**src/rtl/calc_result_display.sv**
```systemverilog
// Latches a sign-magnitude result and shows it on a 4-digit, active-low, multiplexed 7-seg display.
// A new value reaches the display only at frame boundaries. Optional macro: CALC_DISP_LZS_EN (blank a zero tens digit).
module calc_result_display #(
   parameter int REFRESH_DIV = 50000
) (
   input  logic       clk,
   input  logic       rst_n,
   input  logic       load,
   input  logic       sign_in,
   input  logic [3:0] mag_in,
   output logic [3:0] an,
   output logic [6:0] seg,
   output logic       pending,
   output logic       frame
);
   localparam logic [15:0] PRESC_MAX = 16'(REFRESH_DIV - 1);
   localparam logic [6:0]  SEG_MINUS = 7'b0111111;
   localparam logic [6:0]  SEG_BLANK = 7'b1111111;

   logic [15:0] presc_q, presc_d;
   logic [1:0]  idx_q, idx_d;
   logic [4:0]  shadow_q, shadow_d;   // {sign, mag}
   logic [4:0]  disp_q, disp_d;
   logic        pending_q, pending_d;
   logic        frame_q, frame_d;
   logic [3:0]  an_q, an_d;
   logic [6:0]  seg_q, seg_d;
   logic        wrap, boundary;
   logic [3:0]  mag, ones;
   logic        tens;

   function automatic logic [6:0] seg7(input logic [3:0] d);
      case (d)
         4'd0:    seg7 = 7'b1000000;
         4'd1:    seg7 = 7'b1111001;
         4'd2:    seg7 = 7'b0100100;
         4'd3:    seg7 = 7'b0110000;
         4'd4:    seg7 = 7'b0011001;
         4'd5:    seg7 = 7'b0010010;
         4'd6:    seg7 = 7'b0000010;
         4'd7:    seg7 = 7'b1111000;
         4'd8:    seg7 = 7'b0000000;
         4'd9:    seg7 = 7'b0010000;
         default: seg7 = SEG_BLANK;
      endcase
   endfunction

   always_comb begin
      wrap     = (presc_q == PRESC_MAX);
      boundary = wrap && (idx_q == 2'd3);
      presc_d  = wrap ? 16'd0 : presc_q + 16'd1;
      idx_d    = wrap ? idx_q + 2'd1 : idx_q;
      shadow_d = load ? {sign_in, mag_in} : shadow_q;
      frame_d  = boundary && pending_q;
      // The display takes the pre-load shadow, so a load on the boundary waits a full frame.
      disp_d    = frame_d ? shadow_q : disp_q;
      pending_d = load || (pending_q && !frame_d);
   end

   always_comb begin
      mag  = disp_q[3:0];
      tens = (mag >= 4'd10);
      ones = tens ? mag - 4'd10 : mag;
      an_d = ~(4'b0001 << idx_q);
      case (idx_q)
         2'd0: seg_d = seg7(ones);
`ifdef CALC_DISP_LZS_EN
         2'd1: seg_d = tens ? seg7(4'd1) : SEG_BLANK;
`else
         2'd1: seg_d = seg7({3'b000, tens});
`endif
         // Negative zero shows no minus.
         2'd2: seg_d = (disp_q[4] && (mag != 4'd0)) ? SEG_MINUS : SEG_BLANK;
         default: seg_d = SEG_BLANK;
      endcase
   end

   always_ff @(posedge clk or negedge rst_n) begin
      if (!rst_n) begin
         presc_q   <= 16'd0;
         idx_q     <= 2'd0;
         shadow_q  <= 5'd0;
         disp_q    <= 5'd0;
         pending_q <= 1'b0;
         frame_q   <= 1'b0;
         an_q      <= 4'b1111;
         seg_q     <= SEG_BLANK;
      end else begin
         presc_q   <= presc_d;
         idx_q     <= idx_d;
         shadow_q  <= shadow_d;
         disp_q    <= disp_d;
         pending_q <= pending_d;
         frame_q   <= frame_d;
         an_q      <= an_d;
         seg_q     <= seg_d;
      end
   end

   assign an      = an_q;
   assign seg     = seg_q;
   assign pending = pending_q;
   assign frame   = frame_q;
endmodule

```
**config.mk**
```make
export PLATFORM = ihp-sg13g2
export DESIGN_NAME = calc_result_display
export DESIGN_NICKNAME = d
export VERILOG_FILES = /design/src/rtl/calc_result_display.sv
export SDC_FILE = /design/constraint.sdc
export NUM_CORES = 1
export LEC_CHECK = 0
export ABC_AREA = 1
export BUFFER_PORTS_ARGS = -buffer_cell sg13g2_buf_2
export CAP_MARGIN = 30
export CORE_ASPECT_RATIO = 1.25
export CORE_MARGIN = 35
export CORE_UTILIZATION = 56
export DETAILED_ROUTE_END_ITERATION = 6
export GPL_TIMING_DRIVEN = 0
export PLACE_DENSITY_LB_ADDON = 0.2
export SKIP_CTS_REPAIR_TIMING = 1
export SYNTH_ARGS = -nofsm -noshare
export SYNTH_HDL_FRONTEND = slang
export SYNTH_SLANG_ARGS = --single-unit
```
**constraint.sdc**
```tcl
create_clock -name clk -period 2 [get_ports clk]
set_clock_uncertainty 0.2 [all_clocks]
set_input_delay 0.5 -clock clk [delete_from_list [all_inputs] [get_ports clk]]
set_output_delay 0.5 -clock clk [all_outputs]
set_load 0.005 [all_outputs]
```
After elaboration in Yosys (flattened, before gate mapping)
Memory sizes are Yosys's and may differ from the RTL's. Index checks and enable logic that the tools add are counted.

Logic and storage cells: 33. Output and inout port bits: 13. Register bits: 41. Input bits: 8. Memories kept: 1. ROM bits: 112.

Memory list: (name not given) (words 16, width 7, rd ports 1, clocked after Yosys merged registers in 0, wr ports 0, line 33) `case (d)`.

Multiplexer cells: 5. Reductions and logical operators: 8. $lt $le $gt $ge: 1. Equal/unequal tests: 4. Bitwise logic cells: 2. Shift-type cells: 1. Add/subtract/negate cells: 3.

Operator list (count): case mux 7 bit (3 select lines) (1); adder 16 x 1 -> 16 bit, second input constant (1); == test 16 bit, second input constant (1); two-way mux 16 bit (1); case mux 7 bit (2 select lines) (1); two-way mux 7 bit (1); == test 2 bit, second input constant (2); greater-or-equal comparator 4 bit, second input constant (1); logical AND 1 bit (4); two-way mux 4 bit (1); NOT 4 bit (1); nonzero test 4 bit (1); << shifter 1 x 2 -> 4 bit, first input constant (1); subtractor 4 bit, second input constant (1); adder 2 x 1 -> 2 bit, second input constant (1); == test 2 x 1 -> 1 bit, second input constant (1); zero test 2 bit (1); zero test 1 bit (1); logical OR 1 bit (1); NOT 1 bit (1).

Logic depth before layout (Yosys ltp)
Gate-level depths: netlist of run 1.

Depth after elaboration: 6. Mapped depth: 10. Depth with buffers taken out: 10.

Worst setup path after synthesis of run 1
OpenSTA, ideal clock, no wires.

Path type: flip-flop to flip-flop. From: reg presc_q[0]. To: reg presc_q[15]. Buffers on the path: 0. Arrival time: 1293 ps. Required time: 1681 ps. Library setup time: 119 ps. Setup slack: 387 ps. Cell stages (with the launch flop): 10. Period minus slack after synthesis: 1613 ps. Cells stage by stage: dfrbpq_1 nand2_2 nor3_2 nand4_1 nor3_2 nand3_1 nor3_2 nand2_2 nand2b_2 nor2b_2.

Word-level cells in the longest chain between the ends: 2. Elaborated cells between the ends (all ways): 3. Those cells by class: add/sub (1); eq/ne (1); mux (1).

Ends and longest elaborated chain: start: declaration (line 20) `logic [15:0] presc_q, presc_d;`; start signal: assignment (line 89) `presc_q <= presc_d;`; adder 16 x 1 -> 16 bit or == test 16 bit (tied branches) (line 51, 49); two-way mux 16 bit (*) (line 51) `presc_d = wrap ? 16'd0 : presc_q + 16'd1;`; named net presc_d[15] (line 20).

The timed path passes the listed nets; every way through them passes the cells marked *. A chain may end at the register's enable or synchronous reset.

Worst setup path after layout of run 1
Ends and elaborated chain as after synthesis.

==> reports/metrics.csv, run 1 <==
metric,value,unit
period_share,90.2,%
setup_viol,0,
taps,0,
dp_hpwl,3540,um
leakagePower,128,nW
avgSynthCellArea,18.5,um2
wirelength,4780,um
io_pins,21,
syn_inst,171,
cts_buffers,9,
tightest_slew,0.271,ns
core,5300,um2
min_from,presc_q[7]$_DFF_PN0_,
wl_metal2,2430,um
die_w,137,um
wl_metal3,2130,um
cp.arrival,1.71,ns
area_delta_synth_final,13.1,%
fmax,0.554,GHz
yosysWarnings,1,
synth_nets,179,
slew_headroom,89.2,%
start_util,59.6,%
ctsLongestPathBuffers,2,
clock_latency,0.22,ns
antenna_found_initial,0,
setup.worst_path.start,presc_q[0]$_DFF_PN0_,
io_buffers,19,
avgViaCountPerCell,5.75,
drt-initial-drc-count,125,
critPathLaunchType,register,
routedWlPerCell,22.1,um
die_area,21100,um2
hp-class,reg -> reg,
drv_fanout,0,
cts_tree,built,
drive_above_1_share,16.2,%
maxCapViolCount,0,
cts_sinks,41,
dr.pass1.iters,4,
grt_pass1_vias,1266,
fin_nets,219,
fin_crit,1.80,ns
status,completed,
ir_drop,2.28,mV
remaining_drc_errors,0,
hold_viol,0,
pre_cts_ws,0.132,ns
final_common_cell,dfrbpq_1,
yosysSeqAreaShare,63.7,%
layout_common_cells,"dfrbpq_1, inv_1, buf_2",
die_h,154,um
nFillCells,251,
cts-root-buf,buf_4,
htreeDepth,3,
fp-row-count,21,
place.gp.congestion,0.501,
grt.overflow.total,0,
criticalPathCategory,reg -> reg,
drtAntennaViolNets,0,
worst_slack,0.196,ns
ys_types,20,
grt_max_degree,9,
synth_seq_cells,41,
grt_usage,3.22,%
reg2reg_from,presc_q[0]$_DFF_PN0_,
syn_area,3160,um2
cp-end-kind,register,
crit_fanout,5,
num_vias,1241,
rsz0062_at_grt,false,
n_antenna_cell,0,
cp.required,1.90,ns
maxSlewViolCount,0,
route.metal4.wl,208,um
setup_tns,0,ns
path_clk_slew,0.04,ns
power_density,411,nW/um2
grt_pass1_wl,7680,um
[per-stage QoR]
| step | hold WS (ns) | utilization (%) | std cells | cell area, um2 | power [mW] |
|---|---|---|---|---|---|
| final | 0.0864 | 67.4 | 216 | 3570 | 1.47 |
| after global routing | 0.105 | 67.4 | 216 | 3570 | 1.51 |
| after CTS | 0.0922 | 67.1 | 214 | 3550 | 1.48 |
| after detailed placement | 0.0796 | 63.9 | 198 | 3390 | 1.12 |
| after global placement | 0.0688 | 62.8 | 190 | 3330 | 1.12 |
| after floorplan | 0.0578 | - | 171 | 3160 | 1.11 |
[worst paths after layout]
path	endpoint	slack, ns	cells past startpoint
setup / recovery	presc_q[15]$_DFF_PN0_	0.20	9
hold / removal	presc_q[7]$_DFF_PN0_	0.09	1
setup reg to reg	presc_q[15]$_DFF_PN0_	0.20	9
hold reg to reg	presc_q[7]$_DFF_PN0_	0.09	1
max in group asynchronous	presc_q[8]$_DFF_PN0_	0.89	3
min in group asynchronous	seg[4]$_DFF_PN1_	0.39	2
[critical path: stages, from the launching register on]
cell,delay [ns]
dfrbpq_1,0.22
nand2_2,0.09
nor3_2,0.16
nand4_1,0.22
nor3_2,0.17
nand3_1,0.23
nor3_2,0.18
nand2_2,0.09
nand2b_2,0.04
nor2b_2,0.09
[cell type report]
cell class                 count  area [um2]  area share (%)
buffer                         3        21.8           0.610
sequential                    41        2010            56.3
inverter                      30         163            4.58
multi-input combinational     97         962            26.9
timing repair buffer          29         245            6.86
clock buffer                   9         131            3.66
clock inverter                 7        38.1            1.07
[report_power, final]
part | total [mW] | switching, mW | internal [mW]
Clock | 0.355 | 0.180 | 0.176
Sequential | 1.09 | 0.00294 | 1.08
Combinational | 0.0251 | 0.0138 | 0.0112
Total | 1.47 | 0.196 | 1.27
[flip-flops by register name (all words and copies together), names as in the netlist]
register,flops
seg,7
frame,1
disp_q,5
presc_q,16
idx_q,2
shadow_q,5
an,4
pending,1
[per-layer routing]
| metal | global-route usage [%] | vias to the layer above | part of all wire (%) |
|---|---|---|---|
| Metal1 | - | 668 | - |
| Metal2 | 7.75 | 538 | 51 |
| Metal3 | 5.27 | 35 | 45 |
| Metal4 | 0.168 | 0 | 4.4 |
| Metal5 | 0 | - | 0 |
[cell families after synthesis]
kind of cell / share of synthesized area [%]
and+or+nand+nor: 16.4
muxes: 3.45
DFF: 63.7
xor gates and xnor gates: 3.68
buffers and inverters: 5.87
AOI/OAI and AO/OA: 6.90
[synth_stat cells]
cell type	number	area, um2
xor2_1	3	43.5
inv_1	30	163
buf_1	3	21.8
nand2b_2	1	14.5
nor3_2	3	49.0
mux2_1	6	109
nand2_2	2	21.8
xnor2_1	5	72.6
nor3_1	10	90.7
dfrbpq_1	41	2010
o21ai_1	13	118
nor2b_1	3	27.2
nor2_1	12	87.1
nand2b_1	1	9.07
nand4_1	2	21.8
a21oi_1	11	99.8
nand3_1	3	27.2
nor2b_2	1	12.7
nand2_1	18	131
and2_1	3	27.2
Note: power is estimated with default switching activity, not from simulation.
==> run 2: changes to the inputs <==
--- a/config.mk
+++ b/config.mk
@@ -8,12 +8,14 @@
 export ABC_AREA = 1
 export BUFFER_PORTS_ARGS = -buffer_cell sg13g2_buf_2
 export CAP_MARGIN = 30
-export CORE_ASPECT_RATIO = 1.25
+export CORE_ASPECT_RATIO = 1.2
 export CORE_MARGIN = 35
 export CORE_UTILIZATION = 56
+export CTS_BUF_LIST = sg13g2_buf_16
 export DETAILED_ROUTE_END_ITERATION = 6
 export GPL_TIMING_DRIVEN = 0
 export PLACE_DENSITY_LB_ADDON = 0.2
+export RECOVER_POWER = 100
 export SKIP_CTS_REPAIR_TIMING = 1
 export SYNTH_ARGS = -nofsm -noshare
 export SYNTH_HDL_FRONTEND = slang
==> run 2 against run 1 <==
Global-route usage down 0.16 points. Flip-flop and latch count stayed put. Sequential power barely moved. Final area up 7.2%. Combinational power hardly changed. Total power increased by 39%. Clock-buffer cell count stayed put. Setup slack improved by 0.016 ns. Critical endpoint unchanged.
==> reports/metrics.csv, run 2 (synthesis gave the netlist of run 1 again) <==
metric,value,unit,change
power,2.04,mW,+39%
crit_buf_inv,1,,+1
setup.worst_path.start,presc_q[0]$_DFF_PN0_,,
place.gp.congestion,0.513,,+2.2%
criticalPathCategory,reg -> reg,,
rsz0062_at_grt,false,,
grt_pass1_vias,1199,,-5.3%
tightest_slew,0.255,ns,-0.0162 ns
area_delta_synth_final,21.3,%,
start_util,58.3,%,-1.3 points
cts_buffers,9,,unchanged
fp-row-count,21,,unchanged
cts-root-buf,buf_16,,
setup_tns,0,ns,unchanged
ctsLongestPathBuffers,2,,unchanged
htreeDepth,3,,unchanged
hold_viol,0,,unchanged
remaining_drc_errors,0,,unchanged
io_buffers,19,,unchanged
wl_metal2,2480,um,+2.0%
n_antenna_cell,0,,unchanged
grt_pass1_wl,7380,um,-3.8%
maxSlewViolCount,0,,unchanged
antenna_found_initial,0,,unchanged
path_clk_slew,0.02,ns,-0.02 ns
largest_register_ffs,16,,unchanged
cp-endpoint,presc_q[15]$_DFF_PN0_,,
crit_fanout,5,,unchanged
holdPathStages,1,,unchanged
fin_crit,1.79,ns,-0.0157 ns
die_area,21100,um2,-0.10%
drv_fanout,0,,unchanged
regMostFlops,presc_q,,
slowest_delay,0.21,ns,-0.02 ns
route.metal4.wl,37,um,-82%
die_w,139,um,+1.0%
taps,0,,unchanged
cp.arrival,1.62,ns,-0.09 ns
maxCapViolCount,0,,unchanged
cts_tree,built,,
cpMostUsedCell,nor3_2,,
num_vias,1192,,-3.9%
crit_chain,nand2_2 > nor3_2 > nand4_1 > buf_1 > nor3_2 > nand3_1 > nor3_2 > nand2_2 > nand2b_2 > nor2b_1,,
cpMaxStageDelayCell,dfrbpq_1,,
wirelength,4580,um,-4.1%
regToRegEndpoint,presc_q[15]$_DFF_PN0_,,
layout_common_cells,"dfrbpq_1, inv_1, buf_1",,
routedWlPerCell,21.1,um,-4.5%
wl_metal3,2060,um,-3.3%
die_h,152,um,-1.1%
period_share,89.4,%,-0.78 points
cp-end-kind,register,,
reg2reg_from,presc_q[0]$_DFF_PN0_,,
dr.pass1.iters,3,,-1
cts_sinks,41,,unchanged
drt-initial-drc-count,80,,-36%
grt_max_degree,9,,unchanged
core,5410,um2,+2.2%
area.sequential,2010,um2,unchanged
nFillCells,239,,-4.8%
fmax,0.559,GHz,+0.88%
cp_top_family,simple AND/OR/NAND/NOR gates,,
io_pins,21,,unchanged
fin_nets,220,,+0.46%
dp_hpwl,3550,um,+0.46%
drtAntennaViolNets,0,,unchanged
power_density,532,nW/um2,+29%
worstRegToRegCells,10,,+1
cp.required,1.84,ns,-0.06 ns
drive_above_1_share,9.68,%,-6.5 points
clock_latency,0.16,ns,-0.06 ns
multiInputGateArea,958,um2,-0.38%
final_common_cell,dfrbpq_1,,
status,completed,,
ir_drop,3.17,mV,+39%
critPathLaunchType,register,,
hp-class,reg -> reg,,
avgViaCountPerCell,5.49,,-4.4%
grt_usage,3.06,%,-0.16 points
rrSetupSlack,0.21,ns,+0.02 ns
leakagePower,126,nW,-1.7%
path_depth,10,,+1
utilization,70.7,%,+3.3 points
grt.overflow.total,0,,unchanged
setup_viol,0,,unchanged
slew_headroom,89.8,%,+0.64 points
## run 2: through the flow
stage / cells / instance area, um2 / hold slack (ns) / setup slack [ns]
6_report: 217 / 3830 / 0.0795 / 0.212
5_1_grt: 217 / 3830 / 0.0921 / 0.0577
4_1_cts: 214 / 3830 / 0.0802 / 0.134
3_5_place_dp: 198 / 3390 / 0.0743 / 0.136
3_3_place_gp: 190 / 3330 / 0.0693 / 0.216
2_1_floorplan: 171 / 3160 / 0.0578 / 0.387
## run 2: worst min path at each step
stage	from	to
4_1_cts	presc_q[0]$_DFF_PN0_	presc_q[0]$_DFF_PN0_
3_5_place_dp	presc_q[0]$_DFF_PN0_	presc_q[0]$_DFF_PN0_
5_1_grt	presc_q[0]$_DFF_PN0_	presc_q[0]$_DFF_PN0_
6_report	presc_q[0]$_DFF_PN0_	presc_q[0]$_DFF_PN0_
3_3_place_gp	presc_q[0]$_DFF_PN0_	presc_q[0]$_DFF_PN0_
2_1_floorplan	presc_q[0]$_DFF_PN0_	presc_q[0]$_DFF_PN0_
## run 2: where the power goes
part	internal, mW	switching [mW]	total (mW)
clock	0.663	0.255	0.918
combinational	0.0112	0.0141	0.0253
sequential	1.09	0.00344	1.09
## run 2: layout make-up
class | count | area share, %
multi-input cells | 97 | 25.0
flip-flops and latches | 41 | 52.5
clock inverters | 7 | 0.996
inverters | 30 | 4.27
repair buffers | 30 | 5.97
clock buffers | 9 | 10.7
plain buffers | 3 | 0.569
## run 2: per-layer routing
metal / global-route usage [%] / part of all wire (%) / vias to the layer above
Metal5: 0 / 0 / -
Metal3: 5.12 / 45 / 7
Metal4: 0 / 0.81 / 0
Metal2: 7.32 / 54 / 520
Metal1: - / - / 665
==> run 3: changes to the inputs <==
--- a/config.mk
+++ b/config.mk
@@ -10,7 +10,7 @@
 export CAP_MARGIN = 30
 export CORE_ASPECT_RATIO = 1.2
 export CORE_MARGIN = 35
-export CORE_UTILIZATION = 56
+export CORE_UTILIZATION = 51
 export CTS_BUF_LIST = sg13g2_buf_16
 export DETAILED_ROUTE_END_ITERATION = 6
 export GPL_TIMING_DRIVEN = 0
==> constraint.sdc (replaced) <==
create_clock -name clk -period 1.55 [get_ports clk]
set_clock_uncertainty 0.2 [all_clocks]
set_input_delay 0.3875 -clock clk [delete_from_list [all_inputs] [get_ports clk]]
set_output_delay 0.3875 -clock clk [all_outputs]
set_load 0.005 [all_outputs]
==> run 3 against run 2 <==
The flow now finishes with violations (negative setup slack). Critical path depth is 1 lower. Die area is 5.0% higher. Critical path type unchanged. Clock-buffer cell count stayed put. Register-to-register slack worse by 0.43 ns. Combinational power is 29% higher.
==> reports/metrics.csv, run 3 (synthesis gave the netlist of run 1 again) <==
metric,value,unit,change
power_density,661,nW/um2,+24%
place.gp.congestion,0.492,,-4.0%
grt_max_degree,9,,unchanged
fmax,0.566,GHz,+1.2%
io_pins,21,,unchanged
cp-end-kind,register,,
layout_common_cells,"dfrbpq_1, inv_1, buf_1",,
crit_fanout,4,,-1
dr.pass1.iters,4,,+1
slew_headroom,89.9,%,+0.098 points
violations,negative setup slack,,
comb_power_share,1.2,%,about the same
die_area,22100,um2,+5.0%
start_util,53.1,%,-5.3 points
fin_crit,1.77,ns,-0.0204 ns
power_frac_clock,45.2,%,about the same
hold_viol,0,,unchanged
cts_buffers,9,,unchanged
place_inst,198,,unchanged
remaining_drc_errors,0,,unchanged
route.metal4.wl,78,um,+110%
ir_drop,5.95,mV,+88%
cp_top_family,simple AND/OR/NAND/NOR gates,,
fp-row-count,22,,+4.8%
whs,0.0805,ns,+0.00109 ns
num_vias,1245,,+4.4%
setup_viol,3,,+3
hp-class,reg -> reg,,
wl_metal2,2840,um,+14%
taps,0,,unchanged
reg2reg_from,presc_q[0]$_DFF_PN0_,,
wirelength,5070,um,+11%
htreeDepth,3,,unchanged
n_antenna_cell,0,,unchanged
p_int,2.28,mW,+29%
drtAntennaViolNets,0,,unchanged
maxSlewViolCount,0,,unchanged
dp_hpwl,3620,um,+2.0%
setup.worst_path.start,presc_q[0]$_DFF_PN0_,,
utilization,67.0,%,-3.7 points
criticalPathCategory,reg -> reg,,
slowest_delay,0.23,ns,+0.02 ns
crit_chain,nand2_2 > nor3_2 > nand4_1 > nor3_2 > nand3_1 > nor3_2 > nand2_2 > nand2b_2 > nor2b_2,,
grt_pass1_vias,1266,,+5.6%
largest_register_ffs,16,,unchanged
io_buffers,19,,unchanged
cpMaxStageDelayCell,nand3_1,,
setup_tns,-0.537,ns,-0.537 ns
die_h,156,um,+2.6%
p_sw_share,13.6,%,+0.19 points
crit_buf_inv,0,,-1
cp.arrival,1.61,ns,about the same
avgViaCountPerCell,5.39,,-1.9%
die_w,142,um,+2.4%
cts_sinks,41,,unchanged
core,5950,um2,+9.9%
drt-initial-drc-count,71,,-11%
grt.overflow.total,0,,unchanged
maxCapViolCount,0,,unchanged
stdcell_count,231,,+6.5%
regMostFlops,presc_q,,
routedWlPerCell,21.9,um,+3.9%
drive_above_1_share,18.2,%,+8.5 points
area_delta_synth_final,26.3,%,
cts_tree,built,,
switchingPower,0.358,mW,+31%
wl_metal3,2150,um,+4.3%
tightest_slew,0.252,ns,-0.00245 ns
ctsLongestPathBuffers,2,,unchanged
critPathLaunchType,register,,
rsz0062_at_grt,true,,
period_share,114,%,+25 points
grt_pass1_wl,7790,um,+5.6%
cpMostUsedCell,nor3_2,,
pwr-share-seq,53.5,%,-0.2 points
min_from,presc_q[7]$_DFF_PN0_,,
status,"finished, violations left",,
grt_usage,3.15,%,+0.093 points
drv_fanout,0,,unchanged
final_common_cell,dfrbpq_1,,
leakagePower,151,nW,+20%
worst_slack,-0.218,ns,-0.430 ns
antenna_found_initial,0,,unchanged
clock_latency,0.16,ns,about the same
cp.required,1.39,ns,-0.45 ns
pre_cts_ws,-0.274,ns,-0.411 ns
fin_nets,234,,+6.4%
cts-root-buf,buf_16,,
path_clk_slew,0.02,ns,about the same
## run 3: changes by cell type in the layout (fill, tap and decap cells not counted), moves of 2 or more
cell      previous run  this run
buf_4                0         2
buf_2                6        19
dfrbpq_1            41        39
dfrbpq_2             0         2
## run 3: final cells by class
| type | count | area, um2 |
|---|---|---|
| flip-flops and latches | 41 | 2010 |
| clock inverters | 7 | 38.1 |
| inverters | 30 | 165 |
| multi-input cells | 97 | 973 |
| repair buffers | 44 | 361 |
| fillers | 286 | 1960 |
| clock buffers | 9 | 408 |
| plain buffers | 3 | 29.0 |
## run 3: worst register-to-register path, delay by kind of cell (launching register included)
kind | cells | stage delay [ns]
AND/OR/NAND/NOR | 9 | 1.27
flip-flops | 1 | 0.19
## run 3: per-layer routing
layer | share of wire, % | GRT usage [%] | vias up
Metal1 | - | - | 691
Metal2 | 56 | 7.94 | 533
Metal3 | 42 | 4.99 | 21
Metal4 | 1.5 | 0 | 0
Metal5 | 0 | 0 | -
## run 3: stage by stage
stage / total power [mW] / instance area, um2
after floorplan: 1.43 / 3160
after global placement: 1.45 / 3330
after detailed placement: 1.45 / 3390
after CTS: 2.65 / 3830
after global routing: 2.69 / 3990
final: 2.63 / 3990
## run 3: final timing paths
check                                        end  slack, ns  cells after the start
min                         presc_q[7]$_DFF_PN0_       0.08                      1
max reg2reg                presc_q[15]$_DFF_PN0_      -0.22                      9
min reg2reg                 presc_q[7]$_DFF_PN0_       0.08                      1
max in group asynchronous   presc_q[0]$_DFF_PN0_       0.49                      3
min in group asynchronous       seg[4]$_DFF_PN1_       0.34                      2
max                        presc_q[15]$_DFF_PN0_      -0.22                      9
## run 3: power groups by stage
stage	Combinational [mW]	Clock, mW	Sequential, mW
after floorplan	0.0102	0	1.42
after global placement	0.0276	0	1.42
after detailed placement	0.0334	0	1.42
after CTS	0.0335	1.21	1.41
after global routing	0.0358	1.25	1.41
final	0.0327	1.19	1.41
